===== src/rtl/array_mult_pipe.sv =====
// array_mult_pipe
// Pipelined carry-save array multiplier producing the full 2N-bit product of
// two N-bit operands. Each reduction row adds one AND partial-product row to
// the running sum/carry vectors and retires one low product bit. Pipeline
// registers sit after every R rows; a final N-bit ripple adder forms the upper
// half of the product.
//
// Build option: define ARRAY_SIGNED_EN to let tc select Baugh-Wooley signed
// multiplication per operand pair. Without it tc is ignored (unsigned only).
//
// Ports
//   clk        rising-edge clock
//   reset      synchronous, active-high
//   in_valid   operand pair valid
//   in_ready   operands accepted this cycle when high (global advance)
//   tc         1 = two's-complement operands (ARRAY_SIGNED_EN only)
//   X, Y       multiplicand, multiplier (N bits)
//   out_valid  product valid
//   out_ready  consumer takes the product this cycle
//   Z          2N-bit product
module array_mult_pipe #(
   parameter int N = 8,
   parameter int R = 2
) (
   input  logic           clk,
   input  logic           reset,
   input  logic           in_valid,
   output logic           in_ready,
   input  logic           tc,
   input  logic [N-1:0]   X,
   input  logic [N-1:0]   Y,
   output logic           out_valid,
   input  logic           out_ready,
   output logic [2*N-1:0] Z
);

   localparam int S = (N + R - 1) / R;

   // sv/cv hold the running sum/carry at weights j..j+N-1 before row j;
   // lo collects the retired low product bits.
   typedef struct packed {
      logic [N-1:0] x;
      logic [N-1:0] y;
      logic         tc;
      logic [N-1:0] sv;
      logic [N-1:0] cv;
      logic [N-1:0] lo;
   } stage_t;

   // Apply the reduction rows belonging to pipeline stage stg.
   function automatic stage_t reduce(input stage_t d, input int stg);
      stage_t       r;
      logic [N-1:0] pp;
      logic [N-1:0] t;
      logic [N-1:0] co;
      int           first;
      int           last;
      r     = d;
      first = stg * R;
      last  = (stg + 1) * R;
      if (last > N) last = N;
      for (int j = 0; j < N; j++) begin
         if (j >= first && j < last) begin
            pp = r.x & {N{r.y[j]}};
`ifdef ARRAY_SIGNED_EN
            if (r.tc) begin
               if (j < N - 1) pp[N-1] = ~pp[N-1];
               else           pp[N-2:0] = ~pp[N-2:0];
            end
`endif
            t  = r.sv ^ r.cv ^ pp;
            co = (r.sv & r.cv) | (r.sv & pp) | (r.cv & pp);
            r.lo[j] = t[0];
            r.sv    = {1'b0, t[N-1:1]};
`ifdef ARRAY_SIGNED_EN
            // The vacated top sum bit after row 0 sits at weight N, after
            // the last row at weight 2N-1: exactly where the Baugh-Wooley
            // constants go, so they cost no extra adder.
            if (r.tc && (j == 0 || j == N - 1)) r.sv[N-1] = 1'b1;
`endif
            r.cv = co;
         end
      end
      return r;
   endfunction

   function automatic logic [N-1:0] cpa(input logic [N-1:0] a, input logic [N-1:0] b);
      logic [N-1:0] s;
      logic         c;
      c = 1'b0;
      for (int i = 0; i < N; i++) begin
         s[i] = a[i] ^ b[i] ^ c;
         c    = (a[i] & b[i]) | (c & (a[i] ^ b[i]));
      end
      return s;
   endfunction

   stage_t         in_st;
   stage_t         nxt  [S];
   stage_t         bank [S];
   logic   [S-1:0] vld;
   logic           adv;

   assign adv      = !(out_valid && !out_ready);
   assign in_ready = adv;

`ifndef ARRAY_SIGNED_EN
   logic unused_tc;
   assign unused_tc = tc;
`endif

   always_comb begin
      in_st.x  = X;
      in_st.y  = Y;
`ifdef ARRAY_SIGNED_EN
      in_st.tc = tc;
`else
      in_st.tc = 1'b0;
`endif
      in_st.sv = '0;
      in_st.cv = '0;
      in_st.lo = '0;
   end

   always_comb begin
      nxt[0] = reduce(in_st, 0);
      for (int s = 1; s < S; s++) nxt[s] = reduce(bank[s-1], s);
   end

   // Data registers carry no reset; only valid bits and Z are cleared.
   always_ff @(posedge clk) begin
      if (adv) begin
         for (int s = 0; s < S; s++) bank[s] <= nxt[s];
      end
   end

   always_ff @(posedge clk) begin
      if (reset) begin
         vld       <= '0;
         out_valid <= 1'b0;
         Z         <= '0;
      end else if (adv) begin
         vld[0] <= in_valid;
         for (int s = 1; s < S; s++) vld[s] <= vld[s-1];
         out_valid <= vld[S-1];
         if (vld[S-1]) Z <= {cpa(bank[S-1].sv, bank[S-1].cv), bank[S-1].lo};
      end
   end

endmodule


===== config.mk =====
export PLATFORM = asap7
export DESIGN_NAME = array_mult_pipe
export DESIGN_NICKNAME = d
export VERILOG_FILES = /design/src/rtl/array_mult_pipe.sv
export SDC_FILE = /design/constraint.sdc
export NUM_CORES = 1
export LEC_CHECK = 0
export ABC_AREA = 1
export BUFFER_PORTS_ARGS = -buffer_cell BUFx2_ASAP7_75t_R
export CAP_MARGIN = 20
export CORE_ASPECT_RATIO = 0.7
export CORE_UTILIZATION = 45
export CORNER = WC
export CTS_BUF_LIST = BUFx4_ASAP7_75t_R
export CTS_CLUSTER_DIAMETER = 25
export DETAILED_ROUTE_END_ITERATION = 8
export HOLD_SLACK_MARGIN = 5.0
export PLACE_DENSITY = 0.73
export SLEW_MARGIN = 20
export SYNTH_ARGS = -nofsm -noshare
export SYNTH_HDL_FRONTEND = slang
export SYNTH_SLANG_ARGS = --single-unit

===== constraint.sdc =====
# times in ps, capacitances in fF
create_clock -name clk -period 1040 [get_ports clk]
set_clock_uncertainty 10 [all_clocks]
set_input_delay 104 -clock clk [delete_from_list [all_inputs] [get_ports clk]]
set_output_delay 104 -clock clk [all_outputs]
set_load 0.5 [all_outputs]

* Yosys cells after proc, flatten, opt, wreduce, memory -nomap -nowiden *
Memories as Yosys holds them, arrays and structs flattened.
Index checks and enable logic that the tools add are counted.

storage, ports and cells
  bits in registers = 21
  input bits = 21
  memories kept = 1
  memory bits (writable) = 160
  output and inout port bits = 18
  latch bits = 0
  ROM bits = 0

memory list
  name  words  width  rd ports  clocked after Yosys merged registers in  write ports  line  source
  bank  4      40     4         0                                        4            100   stage_t bank [S];

operators by class
  bitwise gates (word level) = 87
  eq/ne operators = 0
  shift operators = 0
  reduce and logical (&&, ||, !) cells = 4
  $lt $le $gt $ge = 0
  mux-type cells = 1
  add/subtract/negate cells = 0
  multiply operators = 0
  div/mod/pow operators = 0

operators with widths
  kind                 number
  $and 8x8->8          20
  $or 8x8->8           12
  $xor 8x8->8          9
  $and 7x8->8          7
  $xor 7x8->8          4
  $xor 1x1->1          14
  $and 1x1->1          13
  $or 1x1->1           6
  $logic_not 1->1      2
  $reduce_and 2->1     1
  $logic_and 1x1->1    1
  $mux 1               1
  $not 1->1            1
  $xor 1x1->1 const A  1

* Logic depth before layout (Yosys ltp) *
Gate-level depths: netlist of run 1.
An unclocked memory read counts as a cell.

  depth in word-level cells = 15
  gate-level depth with buffers = 15
  gate-level depth less buffers = 15

* Worst setup path before layout of run 1 *
OpenSTA, ideal clock, no wires.

  kind = reg2reg
  start = memory bank[3][8] in the netlist's numbering
  end = register Z[14]
  setup time = 29.9 ps
  path buffers = 0
  setup slack = 471.6 ps
  clock period less this slack = 568.4 ps
  stages on the path, launching flop included = 16
  data arrival time = 528.5 ps
  cells stage by stage = DFFHQNx1 > NOR2x1 > FAx1 > INVx1 > FAx1 > INVx1 > FAx1 > INVx1 > FAx1 > INVx1 > FAx1 > INVx1 > FAx1 > INVx1 > OAI21x1 > NOR2x2

RTL lines
  what                  line  source
  start, declared       100
  end signal, assigned  146   if (vld[S-1]) Z <= {cpa(bank[S-1].sv, bank[S-1].cv), bank[S-1].lo};
  end, declared         34    output logic [2*N-1:0] Z

* Final worst setup path of run 1 *
  start = register out_valid
  end = output port in_ready

on the way
  longest elaborated chain between the ends = 2

ends and longest elaborated chain
  what                    line  source
  start, declared         32    output logic out_valid,
  start signal, assigned  145   out_valid <= vld[S-1];
  $logic_and 1x1->1       104   assign adv = !(out_valid && !out_ready);
  $logic_not 1->1         104
  end, declared           28    output logic in_ready,

Every way passes these cells.

==> results of run 1 <==
[flip-flops by register name (all words and copies together) (netlist names)]
register / cells
vld: 4
out_valid: 1
bank: 112
Z: 16
[critical path, stage by stage (launching register included)]
cell and delay (ps):
DFFHQNx1 171, INVx6 66, NAND2x2 89, BUFx2 53
[layout make-up]
cell class              count  area, sq um  area share [%]
flip-flops and latches    133         38.8            39.6
inverters                 120         5.39            5.51
clock inverters            15         1.12            1.15
well taps                  86         2.51            2.56
multi-input cells         405         43.8            44.7
clock buffers              17         1.74            1.77
repair buffers             55         4.56            4.66
[path summary, 6_finish.rpt]
check	startpoint	end	slack, ps
setup / recovery	out_valid	in_ready	426
hold / removal	X[6]	bank[0][20]	14
setup reg to reg	out_valid	bank[0][21]	436
hold reg to reg	bank[1][3]	bank[1][3]	68
[stage by stage]
step	total power, mW	cell area (sq um)	instances	worst slack, ps
global route	0.364	97.9	831	395
floorplan	0.272	91.3	695	472
detailed placement	0.283	94.0	788	437
global placement	0.281	93.4	784	441
CTS	0.351	96.9	820	430
finish	0.350	97.9	831	426
[logic make-up (layout without fill, tap and decap cells)]
family	Yosys count	count (layout)
DFF	133	133
adders and majority gates	48	48
AOI/OAI and AO/OA	164	164
xor gates and xnor gates	1	1
and+or+nand+nor	192	192
buffers and inverters	157	207
[placed cells by master (no fill, tap or decap)]
master	count
BUFx4f	1
NAND2x1	35
OA21x2	6
BUFx4	17
NOR2x1	119
AOI21x1	5
INVx4	3
AOI22x1	2
OAI21x1	54
XOR2x2	1
INVx6	2
AOI211x1	1
NOR2x2	10
INVx1	117
AND2x2	20
BUFx3	1
OR3x1	3
INVx3	4
INVx5	2
FAx1	48
NAND2x2	1
BUFx6f	5
BUFx2	47
OR2x2	4
BUFx10	1
AO21x1	96
INVx2	7
DFFHQNx1	133
[layer usage]
metal	vias up	track usage (%)	share of wire [%]
M1	2088	-	-
M2	2878	16.2	47
M3	143	11.4	44
M4	23	2.60	6.5
M5	0	1.75	1.8
M6	0	0	0
M7	-	0	0
[power by group through the flow]
stage / Clock (mW) / Combinational, mW / Sequential [mW]
after global routing: 0.0769 / 0.117 / 0.169
after global placement: 0 / 0.109 / 0.172
after CTS: 0.0728 / 0.110 / 0.168
final: 0.0722 / 0.110 / 0.168
after detailed placement: 0 / 0.110 / 0.173
after floorplan: 0 / 0.102 / 0.170
[what timing repair did]
action                    4_1_cts  5_1_grt
hold buffers                    0        9
resized for setup               0        0
hold endpoints to repair        0       10
==> metrics, run 1 <==
Layout fillers=967; Pint=0.233 mW; final setup violation count=0; total die area=265 sq um; simple logic cell fraction of the synthesized area=19.1%; routed length on M4=85 microns; post-synthesis adder-cell area fraction=10.7%; GRT Total Usage=6.47%; first-pass GRT wire length=2250 microns; post-synth top area share=42.5%; most frequent cell after synthesis=DFFHQNx1; Synth area leaders=DFFHQNx1 (42%), NOR2x1 (11%), FAx1 (11%), AO21x1 (9.2%), OAI21x1 (6.9%); cell taking the most area after synthesis=DFFHQNx1; final hold violations=0; Bufs on Longest Clock Path=2; Sw Pwr=0.116 mW; CTS tree=built; routed wl M3=580 microns; Core Util, Final=49.7%; Worst-Skew Late Latency=113 ps; sw frac=33.2%; final slew viol count=0; M2 wire length=617 microns; WL per Instance=1.57 microns; crit start category=register; period utilization=59.0%; Total Nets Final=801; post-synth net total=764; yosys warns=1; area delta synth->final=7.22%; Leak=1060 nW; post-synthesis compound-gate area fraction=17.9%; IO Count=39; Initial Util=46.4%; maximum fanout along the worst path=24; vias in the first global route=4875; Vert. Die Dim=13.9 microns; RSZ-0062 raised after global routing=no; share of cells above drive strength 1=17.7%; Clock Sinks=133; Hold Path Class=in -> reg; hold path depth=3; clock root cell=BUFx4; minimum clock period=614 ps; Flop pwr share=48.0%; sequential area share after synthesis=42.5%; CTS Buf Count=17; async set-reset flop share out of synthesis=0%; ant diodes=0; crit path DAT=500 ps; htree depth=4; final wirelength=1310 microns; Vias/cell=6.18; DR vias=5132; Worst-Margin Slew=246 ps; largest family of logic cells by synthesized area=simple AND/OR/NAND/NOR gates; Cell Area, Synth=91.3 sq um; Min Hold Slack=13.9 ps; router iterations before antenna repair=3; setup_tns=0 ps; Max-Cap Viols=0; GP Congestion=0.553; Max transition margin=23.0%; R2R cell count=5; crit path kind=reg -> out; worst-case vdd ir drop=1.02 mV; Iter 0 DRT Violations=123; Crit. End Element=output pin; main flop type after synthesis=DFFHQNx1; Max Fclk=1630 MHz; Port Buf Inserts=37; Core Area=197 sq um; Site Rows=43; Clk pwr share=20.6%; Distinct cells, synth=24; Final ANT Viol Nets=0; total gr overflow=0; clock slew at reported path FFs=36 ps; Die Wd=19.0 microns; Logic pwr share=31.4%; most instantiated cells after synthesis=DFFHQNx1 (133), NOR2x1 (119), INVx1 (117), AO21x1 (96), OAI21x1 (54); Mapped Cells=695; Post-CTS Setup Bufs=0; required time worst endpoint=926 ps; PD cells=3580 nW/um^2; largest net degree at the start of global routing=85; Synth Register Bits=133; DR DRC count=0; status=finished clean; xor and xnor area share after synthesis=0.176%; post-synthesis area per instance=0.131 sq um; post-DP HPWL=985 microns
Power figures use the tool's default switching activity.
==> run 2: changes to the inputs <==
--- a/config.mk
+++ b/config.mk
@@ -15,7 +15,7 @@
 export CTS_CLUSTER_DIAMETER = 25
 export DETAILED_ROUTE_END_ITERATION = 8
 export HOLD_SLACK_MARGIN = 5.0
-export PLACE_DENSITY = 0.73
+export PLACE_DENSITY = 0.75
 export SLEW_MARGIN = 20
 export SYNTH_ARGS = -nofsm -noshare
 export SYNTH_HDL_FRONTEND = slang
==> constraint.sdc (replaced) <==
# times in ps, capacitances in fF
create_clock -name clk -period 560 [get_ports clk]
set_clock_uncertainty 10 [all_clocks]
set_input_delay 56 -clock clk [delete_from_list [all_inputs] [get_ports clk]]
set_output_delay 56 -clock clk [all_outputs]
set_load 0.5 [all_outputs]
==> metrics, run 2 (same netlist as run 1, synthesis figures left out) <==
status=finished, violations left; failing checks=negative setup slack; Total Nets Final=842 (+5.1%); GP Congestion=0.552 (-0.25%); crit path kind=reg -> reg; Final WS setup=-14.4 ps (-441 ps); commonest non-fill, non-tap cell in the layout=DFFHQNx1; DR vias=5304 (+3.4%); post-DP HPWL=1000 microns (+1.9%); crit-path max cell delay=88 ps (-82 ps); IO Count=39 (unchanged); crit path DAT=653 ps (+153 ps); minimum clock period=574 ps; Port Buf Inserts=37 (unchanged); vias in the first global route=4966 (+1.9%); area taken by flip-flops and latches=38.8 sq um (about the same); total die area=265 sq um (unchanged); Leak=1100 nW (+3.9%); Vias/cell=6.08 (-1.5%); final instance area=101 sq um (+3.2%); Site Rows=43 (unchanged); final hold violations=0 (unchanged); busiest grt layer=M2; Max-Cap Viols=0 (unchanged); Layout fillers=942 (-2.6%); WP depth=15 (+12); R2R Setup Slk=-14 ps (-450 ps); setup_tns=-14.4 ps (-14.4 ps); DR DRC count=0 (unchanged); CTS Buf Count=17 (unchanged); first-pass GRT wire length=2360 microns (+4.9%); final setup violation count=1 (+1); Slowest cell on crit path=DFFHQNx1; routing usage on M4=2.17% (-0.43 points); CP delay by family, top=adder cells; Crit. End Element=register; Vert. Die Dim=13.9 microns (unchanged); final slew viol count=0 (unchanged); final wirelength=1370 microns (+5.2%); worst-path cell chain=NOR2x1, FAx1, INVx1, FAx1, INVx1, FAx1, INVx1, FAx1, INVx1, FAx1, INVx1, FAx1, INVx1, OAI21x1, NOR2x2; RR Startpoint=bank[3][8]; Bufs on Longest Clock Path=2 (unchanged); total gr overflow=0 (unchanged); Hold Path Class=in -> reg; required time worst endpoint=638 ps (-288 ps); commonest cells after routing, fill and taps aside=DFFHQNx1 (132), NOR2x1 (119), INVx1 (117); Worst-Skew Late Latency=111 ps (-2 ps); routed length on M4=99 microns (+16%); Clock Sinks=133 (unchanged); ant diodes=0 (unchanged); M2 wire length=642 microns (+4.1%); period utilization=103%; biggest regs=bank x112, Z x16, vld x4; worst-case vdd ir drop=2.00 mV (+95%); Die Wd=19.0 microns (unchanged); maximum fanout along the worst path=2 (-92%); share of cells above drive strength 1=22.1% (+4.4 points); Final ANT Viol Nets=0 (unchanged); Max transition margin=49.2% (+26 points); Initial Util=46.4% (unchanged); CTS tree=built; Max Fclk=1740 MHz; Core Area=197 sq um (unchanged); R2R cell count=15 (+10); Worst Setup SP=bank[3][8]; clock slew at reported path FFs=39 ps (+2 ps); WL per Instance=1.58 microns (+0.26%); PD cells=6570 nW/um^2 (+84%); Iter 0 DRT Violations=138 (+12%); RSZ-0062 raised after global routing=yes; routed wl M3=610 microns (+5.2%); GRT Total Usage=6.81% (+0.33 points); crit start category=register; largest net degree at the start of global routing=33 (-61%); htree depth=4 (unchanged); CP endpoint=Z[14]; clock root cell=BUFx4; worst path bufs/invs=6 (+4); Placement Cell Area=94.9 sq um (+0.98%); Worst-Margin Slew=163 ps (-83.8 ps); M2 usage=17.7% (+1.5 points); area delta synth->final=10.6%; FF-to-FF End=Z[14]; M3 Usage GRT=12.0% (+0.54 points); router iterations before antenna repair=3 (unchanged); Largest register FFs=112 (unchanged); Multi-input gate area=43.8 sq um (unchanged); Largest Register=bank
==> run 2: layout make-up <==
type,count,share of cell area [%]
clock buffers,17,1.72
clock inverters,15,1.30
inverters,120,5.34
multi-input cells,405,43.3
flip-flops and latches,133,38.4
well taps,86,2.48
repair buffers,96,7.39
==> run 2: per-layer routing <==
| metal | share of wire [%] | vias up |
|---|---|---|
| M7 | 0 | - |
| M6 | 0 | 0 |
| M5 | 1.6 | 0 |
| M4 | 7.2 | 24 |
| M3 | 44 | 198 |
| M2 | 47 | 2913 |
| M1 | - | 2169 |
==> run 2: worst min-delay path: stages <==
cell and delay (ps):
BUFx2 46, OR3x1 40, OAI21x1 11
==> run 2: stage by stage <==
step | setup slack [ps] | power, mW | hold slack [ps] | utilization, % | cells
after floorplan | -8.42 | 0.504 | 54.9 | - | 695
after global placement | -8.68 | 0.524 | 68.3 | 48.1 | 797
after detailed placement | -17.9 | 0.527 | 68.1 | 48.2 | 799
after CTS | -21.4 | 0.666 | 6.26 | 51.2 | 869
after global routing | -54.6 | 0.688 | 5.81 | 51.3 | 872
final | -14.4 | 0.664 | 9.15 | 51.3 | 872
==> run 2: worst min-delay path by stage <==
stage / startpoint / end / slack, ps / cells past startpoint
final: out_ready / bank[0][19] / 9 / 3
after global routing: X[3] / bank[0][18] / 6 / 5
after CTS: X[7] / bank[0][21] / 6 / 5
after detailed placement: bank[1][3] / bank[1][3] / 68 / 1
after global placement: bank[1][3] / bank[1][3] / 68 / 1
after floorplan: X[1] / bank[0][16] / 55 / 2
==> run 2: report_power, final <==
group | internal, mW | switching (mW)
clock | 0.0534 | 0.0899
combinational | 0.100 | 0.110
sequential | 0.285 | 0.0244
total | 0.439 | 0.224
==> run 2: timing repair <==
| action | CTS | global route |
|---|---|---|
| gates resized for setup | 1 | 0 |
| endpoints found under the hold margin | 30 | 3 |
| pin swaps | 0 | 2 |
| setup endpoints to repair | 2 | 2 |
| setup buffers | 0 | 0 |
| hold buffers | 38 | 3 |
| cloned | 0 | 0 |
==> run 3: changes to the inputs <==
--- a/config.mk
+++ b/config.mk
@@ -16,6 +16,7 @@
 export DETAILED_ROUTE_END_ITERATION = 8
 export HOLD_SLACK_MARGIN = 5.0
 export PLACE_DENSITY = 0.75
+export SKIP_CTS_REPAIR_TIMING = 1
 export SLEW_MARGIN = 20
 export SYNTH_ARGS = -nofsm -noshare
 export SYNTH_HDL_FRONTEND = slang
==> metrics, run 3 (same netlist as run 1, synthesis figures left out) <==
Sw Pwr=0.223 mW (-0.26%); minimum clock period=575 ps (+1.04 ps); total gr overflow=0 (unchanged); status=finished, violations left; Bufs on Longest Clock Path=2 (unchanged); CTS tree=built; WL per Instance=1.57 microns (-0.21%); DP Worst Slack=-17.9 ps (unchanged); GP Congestion=0.552 (unchanged); Hold Path Class=in -> reg; Largest register FFs=112 (unchanged); htree depth=4 (unchanged); Min Hold Slack=7.42 ps (-1.73 ps); sw frac=33.7% (-0.051 points); final hold violations=0 (unchanged); crit path kind=reg -> reg; CTS Buf Count=17 (unchanged); Worst-Skew Late Latency=112 ps (about the same); biggest regs=bank x112, Z x16, vld x4; Final ANT Viol Nets=0 (unchanged); Leak=1100 nW (-0.17%); maximum fanout along the worst path=2 (unchanged); Clk pwr share=21.5% (about the same); largest net degree at the start of global routing=33 (unchanged); Port Buf Inserts=37 (unchanged); Layout fillers=950 (+0.85%); share of cells above drive strength 1=21.9% (-0.20 points); area delta synth->final=10.5%; Placed Cells=799 (unchanged); Largest Register=bank; commonest non-fill, non-tap cell in the layout=DFFHQNx1; Worst-Margin Slew=164 ps (+0.807 ps); Pint=0.439 mW (about the same); DR DRC count=0 (unchanged); Die Wd=19.0 microns (unchanged); final slew viol count=0 (unchanged); Vert. Die Dim=13.9 microns (unchanged); Flop pwr share=46.7% (about the same); required time worst endpoint=638 ps (about the same); failing checks=negative setup slack; Total Nets Final=840 (-0.24%); Max Fclk=1740 MHz (-0.18%); Site Rows=43 (unchanged); clock slew at reported path FFs=40 ps (about the same); router iterations before antenna repair=4 (+1); final setup violation count=1 (unchanged); worst-case vdd ir drop=2.00 mV (-0.13%); PD cells=6580 nW/um^2 (about the same); final wirelength=1370 microns (-0.44%); commonest cells after routing, fill and taps aside=DFFHQNx1 (132), NOR2x1 (119), INVx1 (117); period utilization=103% (+0.19 points); DR vias=5282 (-0.41%); post-DP HPWL=1000 microns (unchanged); GRT Total Usage=6.63% (-0.17 points); Crit. End Element=register; Iter 0 DRT Violations=119 (-14%); crit start category=register; Pwr Total=0.663 mW (-0.10%); Clock Sinks=133 (unchanged); Max transition margin=48.9% (-0.25 points); Vias/cell=6.07 (-0.19%); Final WS setup=-15.4 ps (-1.04 ps); first-pass GRT wire length=2290 microns (-2.9%); vias in the first global route=4765 (-4.0%); total die area=265 sq um (unchanged); crit path DAT=653 ps (about the same); Core Util, Final=51.2% (-0.074 points); Core Area=197 sq um (unchanged); clock root cell=BUFx4; Non-Filler Instances=870 (-0.23%); IO Count=39 (unchanged); Initial Util=46.4% (unchanged); RSZ-0062 raised after global routing=yes; ant diodes=0 (unchanged); Max-Cap Viols=0 (unchanged); Logic pwr share=31.7% (about the same)
[run 3: worst max-delay path, cell delays in order, from the launching register on]
cell,delay (ps)
DFFHQNx1,89
NOR2x1,27
FAx1,34
INVx1,27
FAx1,34
INVx1,27
FAx1,34
INVx1,26
FAx1,33
INVx1,27
FAx1,35
INVx1,27
FAx1,59
INVx1,23
OAI21x1,22
NOR2x2,19
[run 3: cell type report]
cell class / instances / area (sq um) / area share [%]
multi-input combinational: 405 / 43.8 / 43.4
sequential: 133 / 38.8 / 38.5
tap: 86 / 2.51 / 2.49
clock buffer: 17 / 1.74 / 1.72
timing repair buffer: 94 / 7.32 / 7.26
clock inverter: 15 / 1.31 / 1.30
inverter: 120 / 5.39 / 5.35
[run 3: worst paths after layout]
check	start	to	slack, ps	cells past startpoint
worst min-delay path	reset	vld[3]	7	4
worst max-delay path	bank[3][8]	Z[14]	-15	15
worst max register to register	bank[3][8]	Z[14]	-15	15
worst min register to register	bank[1][30]	bank[1][30]	69	1
[run 3: through the flow]
step,cell area (sq um),TNS [ps]
6_report,101,-15.4
3_5_place_dp,94.9,-17.9
5_1_grt,101,-61.8
4_1_cts,98.0,-26.6
2_1_floorplan,91.3,-8.42
3_3_place_gp,94.7,-8.68
[run 3: routing by layer]
| metal | wire length, microns | global-route usage (%) | up-vias |
|---|---|---|---|
| M1 | - | - | 2165 |
| M2 | 647 | 17.5 | 2904 |
| M3 | 604 | 11.4 | 186 |
| M4 | 94 | 2.19 | 27 |
| M5 | 21 | 1.74 | 0 |
| M6 | 0 | 0 | 0 |
| M7 | 0 | 0 | - |
[run 3: power by group through the flow]
stage	combinational [mW]	sequential, mW	clock, mW
floorplan	0.188	0.315	0
CTS	0.208	0.310	0.144
global route	0.224	0.312	0.152
detailed placement	0.208	0.319	0
finish	0.210	0.310	0.143
global placement	0.205	0.318	0
